This run uses the ASAP7 PDK with modified .lib files. The gates' delay, capacitance and power values were changed, so the results differ from those of the original ASAP7. The other PDK files (.lef, .gds, wire RC) are unchanged.

File: config.mk
export PLATFORM = asap7
export DESIGN_NAME = store_commit_buffer
export DESIGN_NICKNAME = d
export VERILOG_FILES = /design/src/rtl/store_commit_buffer.sv
export SDC_FILE = /design/constraint.sdc
export NUM_CORES = 1
export LEC_CHECK = 0
export BUFFER_PORTS_ARGS = -buffer_cell BUFx3_ASAP7_75t_R
export CAP_MARGIN = 20
export CORE_MARGIN = 2
export CORE_UTILIZATION = 35
export CORNER = TC
export CTS_CLUSTER_SIZE = 24
export DETAILED_ROUTE_END_ITERATION = 12
export HOLD_SLACK_MARGIN = 8.0
export PLACE_DENSITY = 0.6
export REMOVE_ABC_BUFFERS = 1
export SYNTH_ARGS = -nofsm -noshare
export SYNTH_HDL_FRONTEND = slang
export SYNTH_SLANG_ARGS = --single-unit
export TC_NLDM_LIB_FILES = /design/modified/asap7sc7p5t_AO_RVT_TT_nldm_211120.lib /design/modified/asap7sc7p5t_INVBUF_RVT_TT_nldm_220122.lib /design/modified/asap7sc7p5t_OA_RVT_TT_nldm_211120.lib /design/modified/asap7sc7p5t_SIMPLE_RVT_TT_nldm_211120.lib /design/modified/asap7sc7p5t_SEQ_RVT_TT_nldm_220123.lib
File: constraint.sdc
# times in ps, capacitances in fF
create_clock -name clk -period 1070 [get_ports clk]
set_input_delay 214 -clock clk [delete_from_list [all_inputs] [get_ports clk]]
set_output_delay 214 -clock clk [all_outputs]
set_load 0.5 [all_outputs]
File: src/rtl/store_commit_buffer.sv
// Store commit buffer: queues committed SB/SH/SW stores from the reorder buffer
// and drains them one byte per granted cycle onto a byte-wide memory port.
module store_commit_buffer #(
  parameter int DEPTH = 4
) (
  input  logic        clk,
  input  logic        rst,
  input  logic        rdy,
  input  logic        rob_valid,
  input  logic [5:0]  rob_op_id,
  input  logic [31:0] rob_value,
  input  logic [31:0] rob_addr,
  output logic        scb_full,
  output logic        scb_empty,
  output logic        mem_req,
  input  logic        mem_gnt,
  output logic        mem_wr,
  output logic [31:0] mem_a,
  output logic [7:0]  mem_dout,
  input  logic        io_buffer_full,
  output logic        err_overflow
);

  // Shared opcode values for the three store flavours.
  localparam logic [5:0] OP_SB = 6'd10;
  localparam logic [5:0] OP_SH = 6'd11;
  localparam logic [5:0] OP_SW = 6'd12;

  localparam int PW = $clog2(DEPTH);

  typedef enum logic [1:0] {
    S_IDLE    = 2'd0,
    S_WRITE   = 2'd1,
    S_IO_WAIT = 2'd2
  } state_e;

  state_e          state_q, state_d;
  logic [PW-1:0]   head_q, head_d;
  logic [PW-1:0]   tail_q, tail_d;
  logic [PW:0]     count_q, count_d;
  logic [1:0]      k_q, k_d;
  logic            err_q, err_d;

  logic [31:0]     addr_mem_q [DEPTH];
  logic [31:0]     data_mem_q [DEPTH];
  logic [1:0]      last_mem_q [DEPTH];

  logic            is_store;
  logic [1:0]      in_last;
  logic            push;
  logic            overflow;
  logic            pop;
  logic [PW-1:0]   head_p1;
  logic [31:0]     head_addr;
  logic [31:0]     head_data;
  logic [1:0]      head_last;
  logic [31:0]     next_addr;

  // Stores to the IO region (addr[17:16]==3) wait for UART buffer space first.
  function automatic state_e route(input logic [1:0] region);
    return (region == 2'b11) ? S_IO_WAIT : S_WRITE;
  endfunction

  always_comb begin
    is_store = 1'b0;
    in_last  = 2'd0;
    case (rob_op_id)
      OP_SB: begin is_store = 1'b1; in_last = 2'd0; end
      OP_SH: begin is_store = 1'b1; in_last = 2'd1; end
      OP_SW: begin is_store = 1'b1; in_last = 2'd3; end
      default: begin is_store = 1'b0; in_last = 2'd0; end
    endcase
  end

  assign scb_full  = (count_q == (PW+1)'(DEPTH));
  assign scb_empty = (count_q == '0) && (state_q == S_IDLE);

  assign push     = rdy && rob_valid && is_store && !scb_full;
  assign overflow = rdy && rob_valid && is_store && scb_full;

  assign head_addr = addr_mem_q[head_q];
  assign head_data = data_mem_q[head_q];
  assign head_last = last_mem_q[head_q];
  assign head_p1   = head_q + PW'(1);

  assign mem_req = (state_q == S_WRITE);
  assign mem_wr  = mem_req && mem_gnt && rdy;
  assign pop     = mem_wr && (k_q == head_last);

  // With one entry left, the only possible successor is the store pushed this edge.
  assign next_addr = (count_q > (PW+1)'(1)) ? addr_mem_q[head_p1] : rob_addr;

  always_comb begin
    mem_a    = '0;
    mem_dout = '0;
    if (mem_req) begin
      mem_a = head_addr + {30'd0, k_q};
      case (k_q)
        2'd0:    mem_dout = head_data[7:0];
        2'd1:    mem_dout = head_data[15:8];
        2'd2:    mem_dout = head_data[23:16];
        default: mem_dout = head_data[31:24];
      endcase
    end
  end

  always_comb begin
    head_d  = pop  ? head_p1 : head_q;
    tail_d  = push ? (tail_q + PW'(1)) : tail_q;
    count_d = count_q + (PW+1)'(push) - (PW+1)'(pop);
    err_d   = err_q || overflow;
  end

  always_comb begin
    state_d = state_q;
    k_d     = k_q;
    if (rdy) begin
      case (state_q)
        S_IDLE: begin
          k_d = 2'd0;
          if (count_q != '0) state_d = route(head_addr[17:16]);
        end
        S_IO_WAIT: begin
          if (!io_buffer_full) state_d = S_WRITE;
        end
        S_WRITE: begin
          if (mem_wr) begin
            if (pop) begin
              k_d     = 2'd0;
              state_d = (count_d != '0) ? route(next_addr[17:16]) : S_IDLE;
            end else begin
              k_d = k_q + 2'd1;
            end
          end
        end
        default: state_d = S_IDLE;
      endcase
    end
  end

  always_ff @(posedge clk or negedge rst) begin
    if (!rst) begin
      state_q <= S_IDLE;
      head_q  <= '0;
      tail_q  <= '0;
      count_q <= '0;
      k_q     <= '0;
      err_q   <= 1'b0;
    end else if (rdy) begin
      state_q <= state_d;
      head_q  <= head_d;
      tail_q  <= tail_d;
      count_q <= count_d;
      k_q     <= k_d;
      err_q   <= err_d;
    end
  end

  // Payload storage needs no reset: entries are only read while counted valid.
  always_ff @(posedge clk) begin
    if (push) begin
      addr_mem_q[tail_q] <= rob_addr;
      data_mem_q[tail_q] <= rob_value;
      last_mem_q[tail_q] <= in_last;
    end
  end

  assign err_overflow = err_q;

endmodule

File: asap7_excerpts/config.mk
# Excerpt of asap7/config.mk
# The design's config.mk overrides what is set with ?=.
export DONT_USE_CELLS          = *x1p*_ASAP7* *xp*_ASAP7*
export DONT_USE_CELLS          += SDF* ICG*
export MIN_ROUTING_LAYER       ?= M2
export MIN_CLK_ROUTING_LAYER   ?= M4
export MAX_ROUTING_LAYER       ?= M7
File: asap7_excerpts/tech.lef
# Excerpt of asap7/lef/asap7_tech_1x_201209.lef
LAYER M2
  TYPE ROUTING ;
  DIRECTION HORIZONTAL ;
  WIDTH 0.018 ;
  PITCH 0.045 0.036 ;
END M2
LAYER M3
  TYPE ROUTING ;
  DIRECTION VERTICAL ;
  PITCH 0.036 ;
  WIDTH 0.018 ;
END M3
LAYER M4
  TYPE ROUTING ;
  DIRECTION HORIZONTAL ;
  PITCH 0.048 ;
  WIDTH 0.024 ;
END M4
LAYER M5
  TYPE ROUTING ;
  DIRECTION VERTICAL ;
  PITCH 0.048 ;
  WIDTH 0.024 ;
END M5
LAYER M6
  TYPE ROUTING ;
  DIRECTION HORIZONTAL ;
  PITCH 0.064 ;
  WIDTH 0.032 ;
END M6
LAYER M7
  TYPE ROUTING ;
  DIRECTION VERTICAL ;
  PITCH 0.064 ;
  WIDTH 0.032 ;
  TYPE ROUTING ;
  DIRECTION VERTICAL ;
END M7
# Excerpt of asap7/lef/asap7sc7p5t_28_R_1x_220121a.lef
SITE asap7sc7p5t
  CLASS CORE ;
  SIZE 0.054 BY 0.270 ;
END asap7sc7p5t
File: asap7_excerpts/setRC.tcl
# Excerpt of asap7/setRC.tcl
# kohm/um and fF/um, for estimates until the routed wires are extracted.
set_layer_rc -layer M2 -resistance 4.62311E-02 -capacitance 1.84542E-01
set_layer_rc -layer M3 -resistance 3.63251E-02 -capacitance 1.53955E-01
set_layer_rc -layer M4 -resistance 2.03083E-02 -capacitance 1.89434E-01
set_layer_rc -layer M5 -resistance 1.93005E-02 -capacitance 1.71593E-01
set_layer_rc -layer M6 -resistance 1.18619E-02 -capacitance 1.76146E-01
set_layer_rc -layer M7 -resistance 1.25311E-02 -capacitance 1.47030E-01
set_wire_rc -signal -resistance 3.23151E-02 -capacitance 1.73323E-01
set_wire_rc -clock -resistance 5.13971E-02 -capacitance 1.44549E-01
File: asap7_excerpts/modified/cells.lib
/* Modified .lib (not the original ASAP7 values) */
/* Excerpt of the modified library that the flow read. It holds, for a selection of cell families,
   the type with the most total area after synthesis (run 1). It also covers part of the worst setup
   path after layout (run 1). Some of that path's arcs have their delay table, with only the index
   points near the path's slews and loads. Of an arc's conditions, only those that set its delay on
   the path are kept. Further tables are examples, with their first few index points only. All files
   have the units and conditions of the first. Everything else is left out. */
/* /design/modified/asap7sc7p5t_AO_RVT_TT_nldm_211120.lib (modified) */
library (asap7sc7p5t_AO_RVT_TT_nldm_211120) {
  delay_model : table_lookup;
  capacitive_load_unit (1,ff);
  leakage_power_unit : "1pW";
  time_unit : "1ps";
  voltage_unit : "1V";
  nom_voltage : 0.7;
  lu_table_template (delay_template_7x7_x1) {
    variable_1 : input_net_transition;
    variable_2 : total_output_net_capacitance;
  }
  power_lut_template (power_template_7x7_x1) {
    variable_1 : input_transition_time;
    variable_2 : total_output_net_capacitance;
  }
  cell (AO21x1_ASAP7_75t_R) {
    area : 0.08748;
    leakage_power () {
      value : 81.2931;
    }
    pin (Y) {
      direction : output;
      function : "(A1 * A2) + (B)";
      timing () {
        related_pin : "B";
        timing_sense : positive_unate;
        timing_type : combinational;
        when : "(!A1 * A2)";
        cell_fall (delay_template_7x7_x1) {
          index_1 ("10, 20");
          index_2 ("0.72, 1.44");
          values ( \
            "19.632, 22.3478", \
            "21.9095, 24.6073" \
          );
        }
      }
      internal_power () {
        related_pin : "B";
        when : "(!A1 * !A2)";
        rise_power (power_template_7x7_x1) {
          index_1 ("5, 10");
          index_2 ("0.72, 1.44");
          values ( \
            "0.110168, 0.114587", \
            "0.105634, 0.109803" \
          );
        }
      }
    }
    pin (A1) {
      direction : input;
      capacitance : 0.505983;
    }
    pin (A2) {
      direction : input;
      capacitance : 0.518718;
    }
    pin (B) {
      direction : input;
      capacitance : 0.519371;
    }
  }
}
/* /design/modified/asap7sc7p5t_INVBUF_RVT_TT_nldm_220122.lib (modified) */
library (asap7sc7p5t_INVBUF_RVT_TT_nldm_211120) {
  lu_table_template (delay_template_7x7_x1) {
    variable_1 : input_net_transition;
    variable_2 : total_output_net_capacitance;
  }
  cell (BUFx2_ASAP7_75t_R) {
    area : 0.0729;
    leakage_power () {
      value : 87.3126;
    }
    pin (Y) {
      direction : output;
      function : "A";
    }
    pin (A) {
      direction : input;
      capacitance : 0.523593;
    }
  }
  cell (BUFx3_ASAP7_75t_R) {
    area : 0.08748;
    pin (Y) {
      direction : output;
      function : "A";
      timing () {
        related_pin : "A";
        timing_sense : positive_unate;
        timing_type : combinational;
        cell_fall (delay_template_7x7_x1) {
          index_1 ("10, 20, 40, 80");
          index_2 ("1.44, 2.88, 5.76, 11.52, 23.04");
          values ( \
            "16.3163, 18.3041, 21.648, 27.5866, 38.8873", \
            "19.6, 21.5704, 24.8958, 30.6837, 41.974", \
            "25.1235, 27.1963, 30.6319, 36.5926, 47.7764", \
            "32.7538, 34.9838, 38.6199, 44.7844, 56.078" \
          );
        }
      }
    }
    pin (A) {
      direction : input;
      capacitance : 0.616998;
    }
  }
  cell (INVx1_ASAP7_75t_R) {
    area : 0.04374;
    leakage_power () {
      value : 36.8343;
    }
    pin (Y) {
      direction : output;
      function : "!A";
      timing () {
        related_pin : "A";
        timing_sense : negative_unate;
        timing_type : combinational;
        cell_rise (delay_template_7x7_x1) {
          index_1 ("5, 10, 20");
          index_2 ("0.72, 1.44");
          values ( \
            "7.04529, 10.0381", \
            "8.87335, 11.8482", \
            "11.8251, 15.574" \
          );
        }
      }
    }
    pin (A) {
      direction : input;
      capacitance : 0.762511;
    }
  }
}
/* /design/modified/asap7sc7p5t_OA_RVT_TT_nldm_211120.lib (modified) */
library (asap7sc7p5t_OA_RVT_TT_nldm_211120) {
  lu_table_template (delay_template_7x7_x1) {
    variable_1 : input_net_transition;
    variable_2 : total_output_net_capacitance;
  }
  cell (OA211x2_ASAP7_75t_R) {
    area : 0.11664;
    leakage_power () {
      value : 72.8852;
    }
    pin (Y) {
      direction : output;
      function : "(A1 * B * C) + (A2 * B * C)";
    }
    pin (A1) {
      direction : input;
      capacitance : 0.453926;
    }
    pin (A2) {
      direction : input;
      capacitance : 0.480724;
    }
    pin (B) {
      direction : input;
      capacitance : 0.366245;
    }
    pin (C) {
      direction : input;
      capacitance : 0.376142;
    }
  }
  cell (OA21x2_ASAP7_75t_R) {
    area : 0.10206;
    pin (Y) {
      direction : output;
      function : "(A1 * B) + (A2 * B)";
      timing () {
        related_pin : "B";
        timing_sense : positive_unate;
        timing_type : combinational;
        when : "(A1 * !A2)";
        cell_fall (delay_template_7x7_x1) {
          index_1 ("5, 10, 20");
          index_2 ("1.44, 2.88");
          values ( \
            "18.2616, 21.4883", \
            "20.2069, 23.4306", \
            "24.0921, 27.3158" \
          );
        }
      }
    }
    pin (A1) {
      direction : input;
      capacitance : 0.515856;
    }
    pin (A2) {
      direction : input;
      capacitance : 0.543949;
    }
    pin (B) {
      direction : input;
      capacitance : 0.532568;
    }
  }
}
/* /design/modified/asap7sc7p5t_SIMPLE_RVT_TT_nldm_211120.lib (modified) */
library (asap7sc7p5t_SIMPLE_RVT_TT_nldm_211120) {
  lu_table_template (delay_template_7x7_x1) {
    variable_1 : input_net_transition;
    variable_2 : total_output_net_capacitance;
  }
  power_lut_template (power_template_7x7_x1) {
    variable_1 : input_transition_time;
    variable_2 : total_output_net_capacitance;
  }
  cell (AND3x1_ASAP7_75t_R) {
    area : 0.08748;
    leakage_power () {
      value : 46.3496;
    }
    pin (Y) {
      direction : output;
      function : "(A * B * C)";
    }
    pin (A) {
      direction : input;
      capacitance : 0.678218;
    }
    pin (B) {
      direction : input;
      capacitance : 0.635967;
    }
    pin (C) {
      direction : input;
      capacitance : 0.635133;
    }
  }
  cell (AND5x2_ASAP7_75t_R) {
    area : 0.2916;
    pin (Y) {
      direction : output;
      function : "(A * B * C * D * E)";
      timing () {
        related_pin : "E";
        timing_sense : positive_unate;
        timing_type : combinational;
        cell_rise (delay_template_7x7_x1) {
          index_1 ("20, 40, 80");
          index_2 ("11.52, 23.04");
          values ( \
            "86.9014, 118.269", \
            "90.8825, 122.245", \
            "96.8876, 128.408" \
          );
        }
      }
    }
    pin (A) {
      direction : input;
      capacitance : 1.14703;
    }
    pin (B) {
      direction : input;
      capacitance : 1.09132;
    }
    pin (C) {
      direction : input;
      capacitance : 1.12449;
    }
    pin (D) {
      direction : input;
      capacitance : 1.08976;
    }
    pin (E) {
      direction : input;
      capacitance : 1.07517;
    }
  }
  cell (FAx1_ASAP7_75t_R) {
    area : 0.20412;
    leakage_power () {
      value : 118.826;
    }
    pin (CON) {
      direction : output;
      function : "(!A * !B) + (!A * !CI) + (!B * !CI)";
      timing () {
        related_pin : "CI";
        timing_sense : negative_unate;
        timing_type : combinational;
        when : "(!A * B)";
        cell_rise (delay_template_7x7_x1) {
          index_1 ("10, 20, 40");
          index_2 ("2.88, 5.76");
          values ( \
            "49.2467, 79.3897", \
            "53.325, 83.4148", \
            "62.0455, 91.9453" \
          );
        }
      }
    }
    pin (SN) {
      direction : output;
      function : "(A * B * !CI) + (A * !B * CI) + (!A * B * CI) + (!A * !B * !CI)";
    }
    pin (A) {
      direction : input;
      capacitance : 1.79042;
    }
    pin (B) {
      direction : input;
      capacitance : 1.95678;
    }
    pin (CI) {
      direction : input;
      capacitance : 1.46457;
    }
  }
  cell (NAND2x1_ASAP7_75t_R) {
    area : 0.08748;
    leakage_power () {
      value : 74.8131;
    }
    pin (Y) {
      direction : output;
      function : "(!A) + (!B)";
      timing () {
        related_pin : "A";
        timing_sense : negative_unate;
        timing_type : combinational;
        cell_rise (delay_template_7x7_x1) {
          index_1 ("5, 10, 20");
          index_2 ("0.72, 1.44, 2.88");
          values ( \
            "11.5186, 14.8088, 21.2263", \
            "13.4227, 16.8209, 23.217", \
            "17.4833, 20.8175, 27.2928" \
          );
        }
      }
    }
    pin (A) {
      direction : input;
      capacitance : 1.31694;
    }
    pin (B) {
      direction : input;
      capacitance : 1.31714;
    }
  }
  cell (NOR2x1_ASAP7_75t_R) {
    area : 0.08748;
    leakage_power () {
      value : 43.4933;
    }
    pin (Y) {
      direction : output;
      function : "(!A * !B)";
      timing () {
        related_pin : "A";
        timing_sense : negative_unate;
        timing_type : combinational;
        cell_rise (delay_template_7x7_x1) {
          index_1 ("5, 10, 20");
          index_2 ("0.72, 1.44");
          values ( \
            "9.02126, 11.7484", \
            "10.4828, 13.2314", \
            "12.8032, 15.8618" \
          );
        }
      }
      internal_power () {
        related_pin : "B";
        rise_power (power_template_7x7_x1) {
          index_1 ("5, 10, 20");
          index_2 ("0.72, 1.44");
          values ( \
            "0.246327, 0.251155", \
            "0.238518, 0.245946", \
            "0.233156, 0.237114" \
          );
        }
      }
    }
    pin (A) {
      direction : input;
      capacitance : 1.06144;
    }
    pin (B) {
      direction : input;
      capacitance : 1.07821;
    }
  }
  cell (OR2x2_ASAP7_75t_R) {
    area : 0.08748;
    pin (Y) {
      direction : output;
      function : "(A) + (B)";
      timing () {
        related_pin : "B";
        timing_sense : positive_unate;
        timing_type : combinational;
        cell_fall (delay_template_7x7_x1) {
          index_1 ("5, 10, 20, 40");
          index_2 ("1.44, 2.88, 5.76");
          values ( \
            "33.4281, 38.4847, 46.8217", \
            "35.4251, 40.4581, 48.8288", \
            "40.1629, 45.1968, 53.5746", \
            "48.9012, 54.0106, 62.431" \
          );
        }
      }
    }
    pin (A) {
      direction : input;
      capacitance : 0.704337;
    }
    pin (B) {
      direction : input;
      capacitance : 0.723862;
    }
  }
  cell (OR3x1_ASAP7_75t_R) {
    area : 0.08748;
    leakage_power () {
      value : 70.1384;
    }
    pin (Y) {
      direction : output;
      function : "(A) + (B) + (C)";
    }
    pin (A) {
      direction : input;
      capacitance : 0.822198;
    }
    pin (B) {
      direction : input;
      capacitance : 0.768756;
    }
    pin (C) {
      direction : input;
      capacitance : 0.769154;
    }
  }
  cell (TIEHIx1_ASAP7_75t_R) {
    area : 0.04374;
    leakage_power () {
      value : 0.350733;
    }
    pin (H) {
      direction : output;
      function : "1";
    }
  }
  cell (XNOR2x2_ASAP7_75t_R) {
    area : 0.16038;
    leakage_power () {
      value : 182.133;
    }
    pin (Y) {
      direction : output;
      function : "(A * B) + (!A * !B)";
      timing () {
        related_pin : "B";
        timing_sense : negative_unate;
        timing_type : combinational;
        when : "!A";
        cell_fall (delay_template_7x7_x1) {
          index_1 ("20, 40, 80");
          index_2 ("1.44, 2.88");
          values ( \
            "51.2392, 56.1232", \
            "56.4968, 61.3744", \
            "64.0401, 68.8824" \
          );
        }
      }
    }
    pin (A) {
      direction : input;
      capacitance : 0.904569;
    }
    pin (B) {
      direction : input;
      capacitance : 0.874524;
    }
  }
}
/* /design/modified/asap7sc7p5t_SEQ_RVT_TT_nldm_220123.lib (modified) */
library (asap7sc7p5t_SEQ_RVT_TT_nldm_220123) {
  lu_table_template (delay_template_7x7) {
    variable_1 : input_net_transition;
    variable_2 : total_output_net_capacitance;
  }
  power_lut_template (passive_power_template_7x1) {
    variable_1 : input_transition_time;
  }
  cell (DFFASRHQNx1_ASAP7_75t_R) {
    area : 0.37908;
    pin (QN) {
      direction : output;
      function : "IQN";
      timing () {
        related_pin : "CLK";
        timing_sense : non_unate;
        timing_type : rising_edge;
        cell_fall (delay_template_7x7) {
          index_1 ("5, 10, 20, 40");
          index_2 ("1.44, 2.88, 5.76");
          values ( \
            "76.7356, 88.7253, 106.452", \
            "79.0124, 91.0079, 108.734", \
            "83.4463, 95.4442, 113.174", \
            "90.9241, 102.926, 120.66" \
          );
        }
      }
    }
    pin (CLK) {
      direction : input;
      capacitance : 0.638801;
    }
    pin (D) {
      direction : input;
      capacitance : 0.775117;
    }
    pin (RESETN) {
      direction : input;
      capacitance : 1.02091;
    }
    pin (SETN) {
      direction : input;
      capacitance : 1.48964;
    }
    ff (IQN,IQNN) {
      clear : "!SETN";
      clocked_on : "CLK";
      next_state : "!D";
      preset : "!RESETN";
    }
  }
  cell (DFFHQNx1_ASAP7_75t_R) {
    area : 0.2916;
    leakage_power () {
      value : 119.463;
    }
    pin (QN) {
      direction : output;
      function : "IQN";
    }
    pin (CLK) {
      direction : input;
      capacitance : 0.655136;
      internal_power () {
        when : "(!D * !QN)";
        fall_power (passive_power_template_7x1) {
          index_1 ("5, 10, 20");
          values ( \
            "0.969785, 0.963984, 0.954015" \
          );
        }
      }
    }
    pin (D) {
      direction : input;
      capacitance : 0.771174;
    }
    ff (IQN,IQNN) {
      clocked_on : "CLK";
      next_state : "!D";
    }
  }
}
# results with the modified .lib
## Use of the excerpt's cells after synthesis (run 1)

Instances and area:

| cell | count | area of all instances (um^2) |
|---|---|---|
| DFFHQNx1 | 264 | 76.982 |
| AO21x1 | 304 | 26.594 |
| NOR2x1 | 275 | 24.057 |
| OA211x2 | 108 | 12.597 |
| NAND2x1 | 114 | 9.973 |
| BUFx2 | 106 | 7.727 |
| INVx1 | 126 | 5.511 |
| DFFASRHQNx1 | 12 | 4.549 |
| AND3x1 | 51 | 4.461 |
| OR3x1 | 43 | 3.762 |
| XNOR2x2 | 16 | 2.566 |
| OR2x2 | 29 | 2.537 |
| OA21x2 | 11 | 1.123 |
| BUFx3 | 10 | 0.875 |
| FAx1 | 2 | 0.408 |
| AND5x2 | 1 | 0.292 |
| TIEHIx1 | 1 | 0.044 |
| other types (18) | 109 | 13.399 |
| total | 1,582 | 197.457 |

## Cell delays on the worst setup path of the routed design (run 1)

Extracted parasitics: loads include the wires, and delays are computed at the effective capacitance, not at the whole load.

| launch | value |
|---|---|
| kind | register -> output |
| launch clock arrival | 76.8 ps |

Arcs:

| cell | arc | transitions | input wire delay (ps) | input transition (ps) | output load (fF) | cell delay (ps) | output arrival (ps) |
|---|---|---|---|---|---|---|---|
| DFFASRHQNx1 | CLK -> QN | rise -> fall | 0.0 | 16.3 | 2.10 | 87.3 | 164.0 |
| BUFx3 | A -> Y | fall -> fall | 0.2 | 43.8 | 13.34 | 37.8 | 202.1 |
| AND2x2 | A -> Y | fall -> fall | 1.2 | 33.8 | 0.61 | 37.2 | 240.5 |
| AO21x1 | B -> Y | fall -> fall | 0.0 | 10.7 | 0.83 | 20.2 | 260.7 |
| OR2x2 | B -> Y | fall -> fall | 0.1 | 9.9 | 0.56 | 32.3 | 293.1 |
| OA21x2 | B -> Y | fall -> fall | 0.0 | 16.5 | 1.69 | 23.3 | 316.4 |
| OR2x2 | B -> Y | fall -> fall | 0.2 | 13.4 | 1.53 | 37.3 | 353.9 |
| FAx1 | CI -> CON | fall -> rise | 0.1 | 18.4 | 3.12 | 55.1 | 409.1 |
| OA221x2 | C -> Y | rise -> rise | 0.1 | 99.3 | 6.25 | 52.5 | 461.7 |
| AND4x2 | B -> Y | rise -> rise | 2.1 | 38.7 | 5.41 | 70.0 | 533.8 |
| AND5x2 | E -> Y | rise -> rise | 1.2 | 46.8 | 14.77 | 97.5 | 632.6 |
| AND3x1 | C -> Y | rise -> rise | 7.5 | 106.3 | 1.00 | 48.8 | 688.8 |
| XNOR2x2 | B -> Y | rise -> fall | 0.1 | 21.8 | 0.64 | 49.0 | 737.9 |
| AND2x2 | B -> Y | fall -> fall | 0.0 | 12.3 | 0.66 | 26.2 | 764.1 |
| BUFx3 | A -> Y | fall -> fall | 0.0 | 16.8 | 0.75 | 17.6 | 781.8 |

| end of the path | value |
|---|---|
| arrival | 781.9 ps |
| data required time | 856.0 ps |
| slack | 74.1 ps |

# results with the modified .lib
==> results of run 1 <==
[state kept, by name, indices dropped and copies added (netlist names)]
name and count:
err_overflow 1, tail_q 2, addr_mem_q 128, count_q 3, k_q 2, last_mem_q 8
state_q 2, data_mem_q 128, head_q 2
[synthesized netlist by cell type (all sizes together), types with 2 or more instances]
cell type	number	area, µm²
AND2	34	2.97
AND3	51	4.46
AND4	7	0.729
AND5	5	0.758
AO21	304	26.6
AO211	4	0.933
AOI21	5	0.583
AOI22	3	0.437
BUF	120	9.30
DFFASRHQN	12	4.55
DFFHQN	264	77.0
FA	2	0.408
INV	127	5.57
NAND2	114	9.97
NAND3	5	0.802
NOR2	275	24.1
NOR3	2	0.321
OA21	11	1.12
OA211	108	12.6
OA222	2	0.350
OAI21	24	2.80
OR2	29	2.54
OR3	43	3.76
OR4	2	0.204
XNOR2	16	2.57
XOR2	11	1.81
[cell families (layout without fill, tap and decap cells)]
family,after synthesis,count (layout),synth area share (%)
AND/OR/NAND/NOR,567,567,25.6
AO/OA/AOI/OAI,462,462,23.1
flip-flops,276,276,41.3
buffers and inverters,247,296,7.53
XOR/XNOR,27,27,2.22
adder cells (fa/ha/maj),2,2,0.207
other,1,12,0.0222
[metal layers]
metal | wire length (µm) | share of wire [%]
M7 | 0 | 0
M6 | 0 | 0
M5 | 232 | 5.7
M4 | 334 | 8.1
M3 | 1750 | 43
M2 | 1790 | 44
[worst reg2reg max path: cells and delay by family, from the launching register on]
kind,cells,stage delay (ps)
buffers and inverters,2,84
flip-flops,1,139
AO/OA/AOI/OAI,5,166
adder cells (fa/ha/maj),1,34
AND/OR/NAND/NOR,4,162
XOR/XNOR,2,98
[path summary, 6_finish.rpt]
kind | from | endpoint | slack (ps) | depth (start not counted)
setup / recovery | head_q[0] | mem_a[25] | 74 | 14
hold / removal | addr_mem_q[3][0] | addr_mem_q[3][0] | 83 | 2
setup reg to reg | head_q[1] | state_q[1] | 359 | 14
hold reg to reg | addr_mem_q[3][0] | addr_mem_q[3][0] | 83 | 2
max in group asynchronous | rst | k_q[0] | 925 | 1
min in group asynchronous | rst | count_q[0] | 122 | 1
[area by class of cell]
type	count	area, µm²	share of cell area, %
multi-input cells	1058	101	47.4
flip-flops and latches	276	81.5	38.3
repair buffers	137	12.3	5.77
clock buffers	24	6.33	2.97
inverters	127	5.60	2.63
well taps	174	5.07	2.38
clock inverters	8	0.583	0.274
tie cells	12	0.525	0.247
[through the flow]
| step | setup slack (ps) | std cells | utilization, % |
|---|---|---|---|
| floorplan | -1428 | 1473 | - |
| finish | 74.1 | 1816 | 38.3 |
| global placement | 158 | 1784 | 37.1 |
| CTS | 67.7 | 1816 | 38.3 |
| detailed placement | 156 | 1784 | 37.1 |
| global route | 40.1 | 1816 | 38.3 |
[report_power, final]
part	internal (mW)	switching (mW)	total, mW
clock	0.125	0.134	0.259
sequential	0.688	0.0541	0.742
combinational	0.415	0.284	0.700
total	1.23	0.472	1.70
==> metrics, run 1 <==
# hold bufs at CTS 0; commonest non-fill, non-tap cell in the layout AO21x1; Die ar. 770 µm²; most frequent cells in the layout AO21x1 (304), NOR2x1 (275), DFFHQNx1 (264); Clock Latency Late Sink 77 ps; Critical Path Sink Type output port; CTS clk-pin slew, worst paths 17 ps; CP Launch Type flip-flop; chip height 27.8 µm; number of nets in the layout 1,708; Post-CTS Setup Inserts 0; period utilization 93.1%; Rows 87; CTS Buf Count 18; hold slack 83.4 ps; first-pass GRT wire length 6.28 mm; Fin Setup TNS 0 ps; pin count of the biggest net entering global routing 129; CP delay by family, top simple AND/OR/NAND/NOR gates; Final Hold Violating Endpoints 0; post-route cell area 213 µm²; Avg Vias per Cell 7.04; Slew Limit Headroom 18.5%; Max clock buf depth 3; Worst-Margin Slew 261 ps; vias in the first global route 11,800; Post-Route WL 4.10 mm; sequential share of the synthesized area 41.3%; Starting Density 35.5%; CTS Sinks 276; Filler cells 2,695; post_cts resized 0; WS Path Type reg2out; worst vdd rail ir drop 3.77 mV; CTS root buffer BUFx8; antenna cells 0; WL/cell 2.26 µm; slowest CP cell AND5x2; drc violations 0; total gr overflow 0; FMAX 1.00 GHz; DP Area 206 µm²; CP max FO 14; via count 12,800; CP Data Required Time 856 ps; CTS tree done; io pins 121; core footprint 556 µm²; Cell variety after synth 35; synth warn 1; hpwl dp 2.62 mm; CP cell instances BUFx3 -> AND2x2 -> AO21x1 -> OR2x2 -> OA21x2 -> OR2x2 -> FAx1 -> OA221x2 -> AND4x2 -> AND5x2 -> AND3x1 -> XNOR2x2 -> AND2x2 -> BUFx3; Synth Register Bits 276; clock skew 7.77 ps; RSZ-0062 raised after global routing no; CP max stage delay 98 ps; GRT M2 Usage 15.3%; ys async rst share 4.35%; ys flop type DFFHQNx1; Syn Area/Cell 0.125 µm²; Total Power 1.70 mW; Tmin final 996 ps; PwrDens 7990 mW/mm²; Final GP Congestion 0.540; Die W 27.8 µm; Pre-antenna DRT Iters 4; synthesized cell area 197 µm²; H-tree lvl count 1; M4 usage in global routing 2.00%; HP Class reg2reg; Synth Instances 1,582; setup violators final 0; LEAKAGE 109 nW; M3 Track Usage GR 11.3%; Area Overhead vs Synth 7.83%; share of cells above drive strength 1 23.5%; fin. max-slew vios 0; ANT nets after route 0; GRT Util Overall 6.27%; status completed; WP buf/inv 2; initial drt markers 344; Port Buffers 120; GRT busiest layer M2; Arr. time, crit path 782 ps; max-cap violations 0
(Power assumes the default switching activity.)
==> run 2, diff against run 1 <==
Settings changed: CELL_PAD_IN_SITES_DETAIL_PLACEMENT set to 2, CELL_PAD_IN_SITES_GLOBAL_PLACEMENT set to 2, CORE_UTILIZATION 35 to 40, PLACE_DENSITY 0.6 to 0.89.
# results with the modified .lib
==> metrics, run 2 (synthesis gave the netlist of run 1 again) <==
Final GP Congestion 0.533 (-1.2%); CTS root buffer BUFx8; CTS tree done; Max clock buf depth 3 (unchanged); pin count of the biggest net entering global routing 159 (+23%); total gr overflow 0 (unchanged); M4 WL 325 µm (-2.7%); fin. max-slew vios 0 (unchanged); CTS Buf Count 19 (+1); Post-Route WL 4.51 mm (+10%); LEAKAGE 110 nW (+0.59%); post_cts resized 0 (unchanged); ANT nets after route 0 (unchanged); Avg Vias per Cell 7.34 (+4.3%); Port Buffers 120 (unchanged); Die ar. 687 µm² (-11%); Rows 81 (-6.9%); chip height 26.2 µm (-5.5%); status completed; CP Data Required Time 856 ps (about the same); vias in the first global route 13,400 (+14%); # hold bufs at CTS 0 (unchanged); CTS Sinks 276 (unchanged); Die W 26.2 µm (-5.5%); Slew Limit Headroom 21.1% (+2.6 points); drc violations 0 (unchanged); first-pass GRT wire length 7.03 mm (+12%); commonest non-fill, non-tap cell in the layout AO21x1; PwrDens 8040 mW/mm² (+0.61%); hold slack 84.0 ps (+0.594 ps); Post-CTS Setup Inserts 0 (unchanged); Filler cells 2,963 (+9.9%); CP max FO 33 (+19); Finished Layout Cells 1,807 (-0.50%); share of cells above drive strength 1 23.7% (+0.20 points); initial drt markers 242 (-30%); GRT Util Overall 7.82% (+1.6 points); via count 13,300 (+3.8%); biggest registers after layout addr_mem_q (128), data_mem_q (128), last_mem_q (8); clock skew 8.13 ps (+0.357 ps); WS Path Type reg2out; Pre-antenna DRT Iters 4 (unchanged); HP Class reg2reg; hpwl dp 2.86 mm (+9.4%); CP Launch Type flip-flop; Critical Path Sink Type output port; number of nets in the layout 1,710 (+0.12%); M3 WL 2.17 mm (+24%); Starting Density 40.8% (+5.2 points); DR top layer M5; CTS clk-pin slew, worst paths 16 ps (about the same); antenna cells 0 (unchanged); Worst-Margin Slew 252 ps (-8.38 ps); placed cell count 1,772 (-0.67%); io pins 121 (unchanged); Total Power 1.72 mW (+1.0%); Clock Latency Late Sink 79 ps (+2 ps); period utilization 94.4% (+1.3 points); Final Hold Violating Endpoints 0 (unchanged); most frequent cells in the layout AO21x1 (304), NOR2x1 (275), DFFHQNx1 (264); worst vdd rail ir drop 2.52 mV (-33%); wl on M2 1.84 mm (+3.0%); core footprint 484 µm² (-13%); Tmin final 1010 ps (+14.2 ps); H-tree lvl count 1 (unchanged); Area Overhead vs Synth 8.28%; RSZ-0062 raised after global routing no; FMAX 0.990 GHz (-1.4%); max-cap violations 0 (unchanged); setup violators final 0 (unchanged); WL/cell 2.50 µm (+11%); Arr. time, crit path 796 ps (+14 ps)
-- run 2: cell count changes in the layout (fill, tap and decap cells not counted), sizes merged --
cell     previous run  this run
BUF               161       162
INV               135       134
CKINVDC             0         3
-- run 2: path summary, 6_finish.rpt --
kind	slack (ps)	end	startpoint	cells after the start
min reg2reg	84	err_overflow	err_overflow	2
min in group asynchronous	120	err_overflow	rst	1
min	84	err_overflow	err_overflow	2
max reg2reg	282	state_q[1]	head_q[0]	16
max in group asynchronous	926	k_q[1]	rst	1
max	60	mem_a[25]	head_q[0]	13
-- run 2: critical path, stage by stage, from the launching register on --
cell         delay (ps)
DFFASRHQNx1          98
BUFx3                50
AND2x2               50
AO21x1               20
OA21x2               28
OR2x2                37
FAx1                 56
OA221x2              53
AND4x2               72
AND5x2               97
AND3x1               49
XNOR2x2              49
AND2x2               27
BUFx3                18
-- run 2: cell type report --
cell class	count	area, µm²	share of cell area (%)
multi-input combinational	1058	101	47.2
sequential	276	81.5	38.1
timing repair buffer	138	12.7	5.95
clock buffer	24	6.20	2.90
inverter	127	5.60	2.62
tap	162	4.72	2.21
clock inverter	10	1.52	0.709
tie	12	0.525	0.245
-- run 2: routing by layer --
layer,track usage (%),vias to the layer above
M7,0,-
M6,0,0
M5,2.00,0
M4,2.14,87
M3,16.2,419
M2,17.6,7455
M1,-,5309
-- run 2: power breakdown --
group | switching [mW] | internal (mW)
Clock | 0.141 | 0.125
Sequential | 0.0543 | 0.688
Combinational | 0.291 | 0.419
Total | 0.487 | 1.23
-- run 2: metrics by stage --
| step | utilization [%] | setup TNS [ps] | instance area, µm² | worst slack [ps] |
|---|---|---|---|---|
| final | 44.2 | 0 | 214 | 59.9 |
| after global routing | 44.2 | 0 | 214 | 34.3 |
| after CTS | 44.1 | 0 | 213 | 52.6 |
| after detailed placement | 42.5 | 0 | 206 | 145 |
| after global placement | 42.5 | 0 | 206 | 154 |
| after floorplan | - | -53801 | 189 | -1428 |
==> run 3, diff against run 2 <==
Settings changed: RECOVER_POWER set to 100.
# results with the modified .lib
==> metrics, run 3 (synthesis gave the netlist of run 1 again) <==
Critical R2R Capture state_q[1]; CTS tree done; total gr overflow 0 (unchanged); share of cells above drive strength 1 23.6% (-0.061 points); initial drt markers 226 (-6.6%); Critical Path Sink Type output port; Area Overhead vs Synth 7.64%; CTS Sinks 276 (unchanged); Cell Int Power 1.22 mW (-0.79%); M3 Track Usage GR 16.2% (unchanged); flop2flop setup slack 77 ps (-205 ps); WS Path Type reg2out; CTS clk-pin slew, worst paths 17 ps (about the same); final worst slack 52.4 ps (-7.54 ps); Post-CTS Setup Inserts 0 (unchanged); commonest non-fill, non-tap cell in the layout AO21x1; ANT nets after route 0 (unchanged); Final Hold Violating Endpoints 0 (unchanged); Post-Route WL 4.50 mm (-0.18%); number of nets in the layout 1,710 (unchanged); Final GP Congestion 0.533 (unchanged); vias in the first global route 13,400 (unchanged); CTS Buf Count 19 (unchanged); dpl ws 145 ps (unchanged); Arr. time, crit path 804 ps (+8 ps); r2r worst-path depth 16 (unchanged); H-tree lvl count 1 (unchanged); Worst Hold End err_overflow; Rows 81 (unchanged); LEAKAGE 107 nW (-2.3%); drc violations 0 (unchanged); Tmin final 1018 ps (+7.54 ps); FMAX 0.983 GHz (-0.74%); M4 usage in global routing 2.14% (unchanged); Hold Crit Depth 2 (unchanged); max-cap violations 3 (+3); Die ar. 687 µm² (unchanged); period utilization 95.1% (+0.70 points); Hold Crit Start err_overflow; Clock Latency Late Sink 79 ps (about the same); clock skew 8.14 ps (+0.00615 ps); antenna cells 0 (unchanged); CP Launch Type flip-flop; GRT busiest layer M2; worst vdd rail ir drop 2.48 mV (-1.5%); WL/cell 2.49 µm (-0.18%); Max clock buf depth 3 (unchanged); Die W 26.2 µm (unchanged); post_cts resized 0 (unchanged); HP Class reg2reg; Critical R2R Launch head_q[0]; fin. max-slew vios 449 (+449); Sw Share 28.4% (+0.094 points); CTS root buffer BUFx8; Slew Limit Headroom -79.2% (-100 points); PwrDens 8030 mW/mm² (about the same); hold slack 83.5 ps (-0.484 ps); switching pwr 0.485 mW (-0.33%); first-pass GRT wire length 7.03 mm (unchanged); GRT Util Overall 7.82% (unchanged); CP max FO 109 (+230%); RSZ-0062 raised after global routing no; Clk pwr share 15.6% (about the same); Avg Vias per Cell 7.32 (-0.35%); chip height 26.2 µm (unchanged); combinational share of power 40.9% (-0.4 points); Worst-Margin Slew 574 ps (+321 ps); Port Buffers 120 (unchanged); wl on M2 1.83 mm (-0.54%); hpwl dp 2.86 mm (unchanged); status finished, violations left; # hold bufs at CTS 0 (unchanged); setup violators final 0 (unchanged); CP Data Required Time 856 ps (about the same); Starting Density 40.8% (unchanged); M3 WL 2.17 mm (about the same); core footprint 484 µm² (unchanged); pin count of the biggest net entering global routing 159 (unchanged); most frequent cells in the layout AO21x1 (304), NOR2x1 (275), DFFHQNx1 (264); biggest registers after layout addr_mem_q (128), data_mem_q (128), last_mem_q (8); via count 13,200 (-0.35%); M4 WL 331 µm (+1.8%); io pins 121 (unchanged); GRT M2 Usage 17.6% (unchanged); Pre-antenna DRT Iters 4 (unchanged); share of power burned in registers 43.5% (+0.3 points); failing checks capacitance limit, slew limit
[run 3: cell count changes in the layout (fill, tap and decap cells not counted)]
cell	before	now
AND4x1	6	7
BUFx2	1	52
BUFx24	1	0
AND4x2	1	0
BUFx6f	3	0
BUFx3	133	86
[run 3: stage by stage]
stage	instance area, µm²	cells	utilization (%)	power, mW	setup TNS, ps
2_1_floorplan	189	1473	-	1.36	-53801
3_3_place_gp	206	1772	42.5	1.46	0
3_5_place_dp	206	1772	42.5	1.47	0
4_1_cts	213	1806	44.1	1.72	0
5_1_grt	213	1807	43.9	1.76	0
6_report	213	1807	43.9	1.71	0
[run 3: metal layers]
metal	share of wire [%]	vias to the layer above
M1	-	5309
M2	41	7411
M3	48	414
M4	7.4	89
M5	3.9	0
M6	0	0
M7	0	-
[run 3: worst max path at each step]
stage / from / endpoint / slack, ps / depth (start not counted)
2_1_floorplan: head_q[0] / mem_a[25] / -1428 / 12
3_3_place_gp: head_q[0] / mem_a[25] / 154 / 13
3_5_place_dp: head_q[0] / mem_a[25] / 145 / 13
4_1_cts: head_q[0] / mem_a[25] / 53 / 13
5_1_grt: head_q[0] / mem_dout[4] / 18 / 9
6_report: head_q[0] / mem_dout[6] / 52 / 8
[run 3: power groups by stage]
| stage | sequential [mW] | clock [mW] | combinational [mW] |
|---|---|---|---|
| 6_report | 0.742 | 0.267 | 0.699 |
| 5_1_grt | 0.745 | 0.279 | 0.733 |
| 4_1_cts | 0.744 | 0.269 | 0.712 |
| 3_5_place_dp | 0.760 | 0 | 0.709 |
| 3_3_place_gp | 0.759 | 0 | 0.700 |
| 2_1_floorplan | 0.797 | 0 | 0.559 |
[run 3: area by class of cell]
cell class                 count  area, µm²
multi-input combinational   1058        101
clock inverter                10       1.52
tap                          162       4.72
tie                           12      0.525
clock buffer                  24       6.20
inverter                     127       5.60
fill                        2971        272
sequential                   276       81.5
timing repair buffer         138       11.4
[run 3: worst max-delay path: stages, from the launching register on]
cell and delay (ps):
DFFASRHQNx1 95, BUFx2 94, BUFx10 58, BUFx2 207, OA211x2 89, OR3x1 31
AND3x1 34, OA21x2 27, BUFx2 17
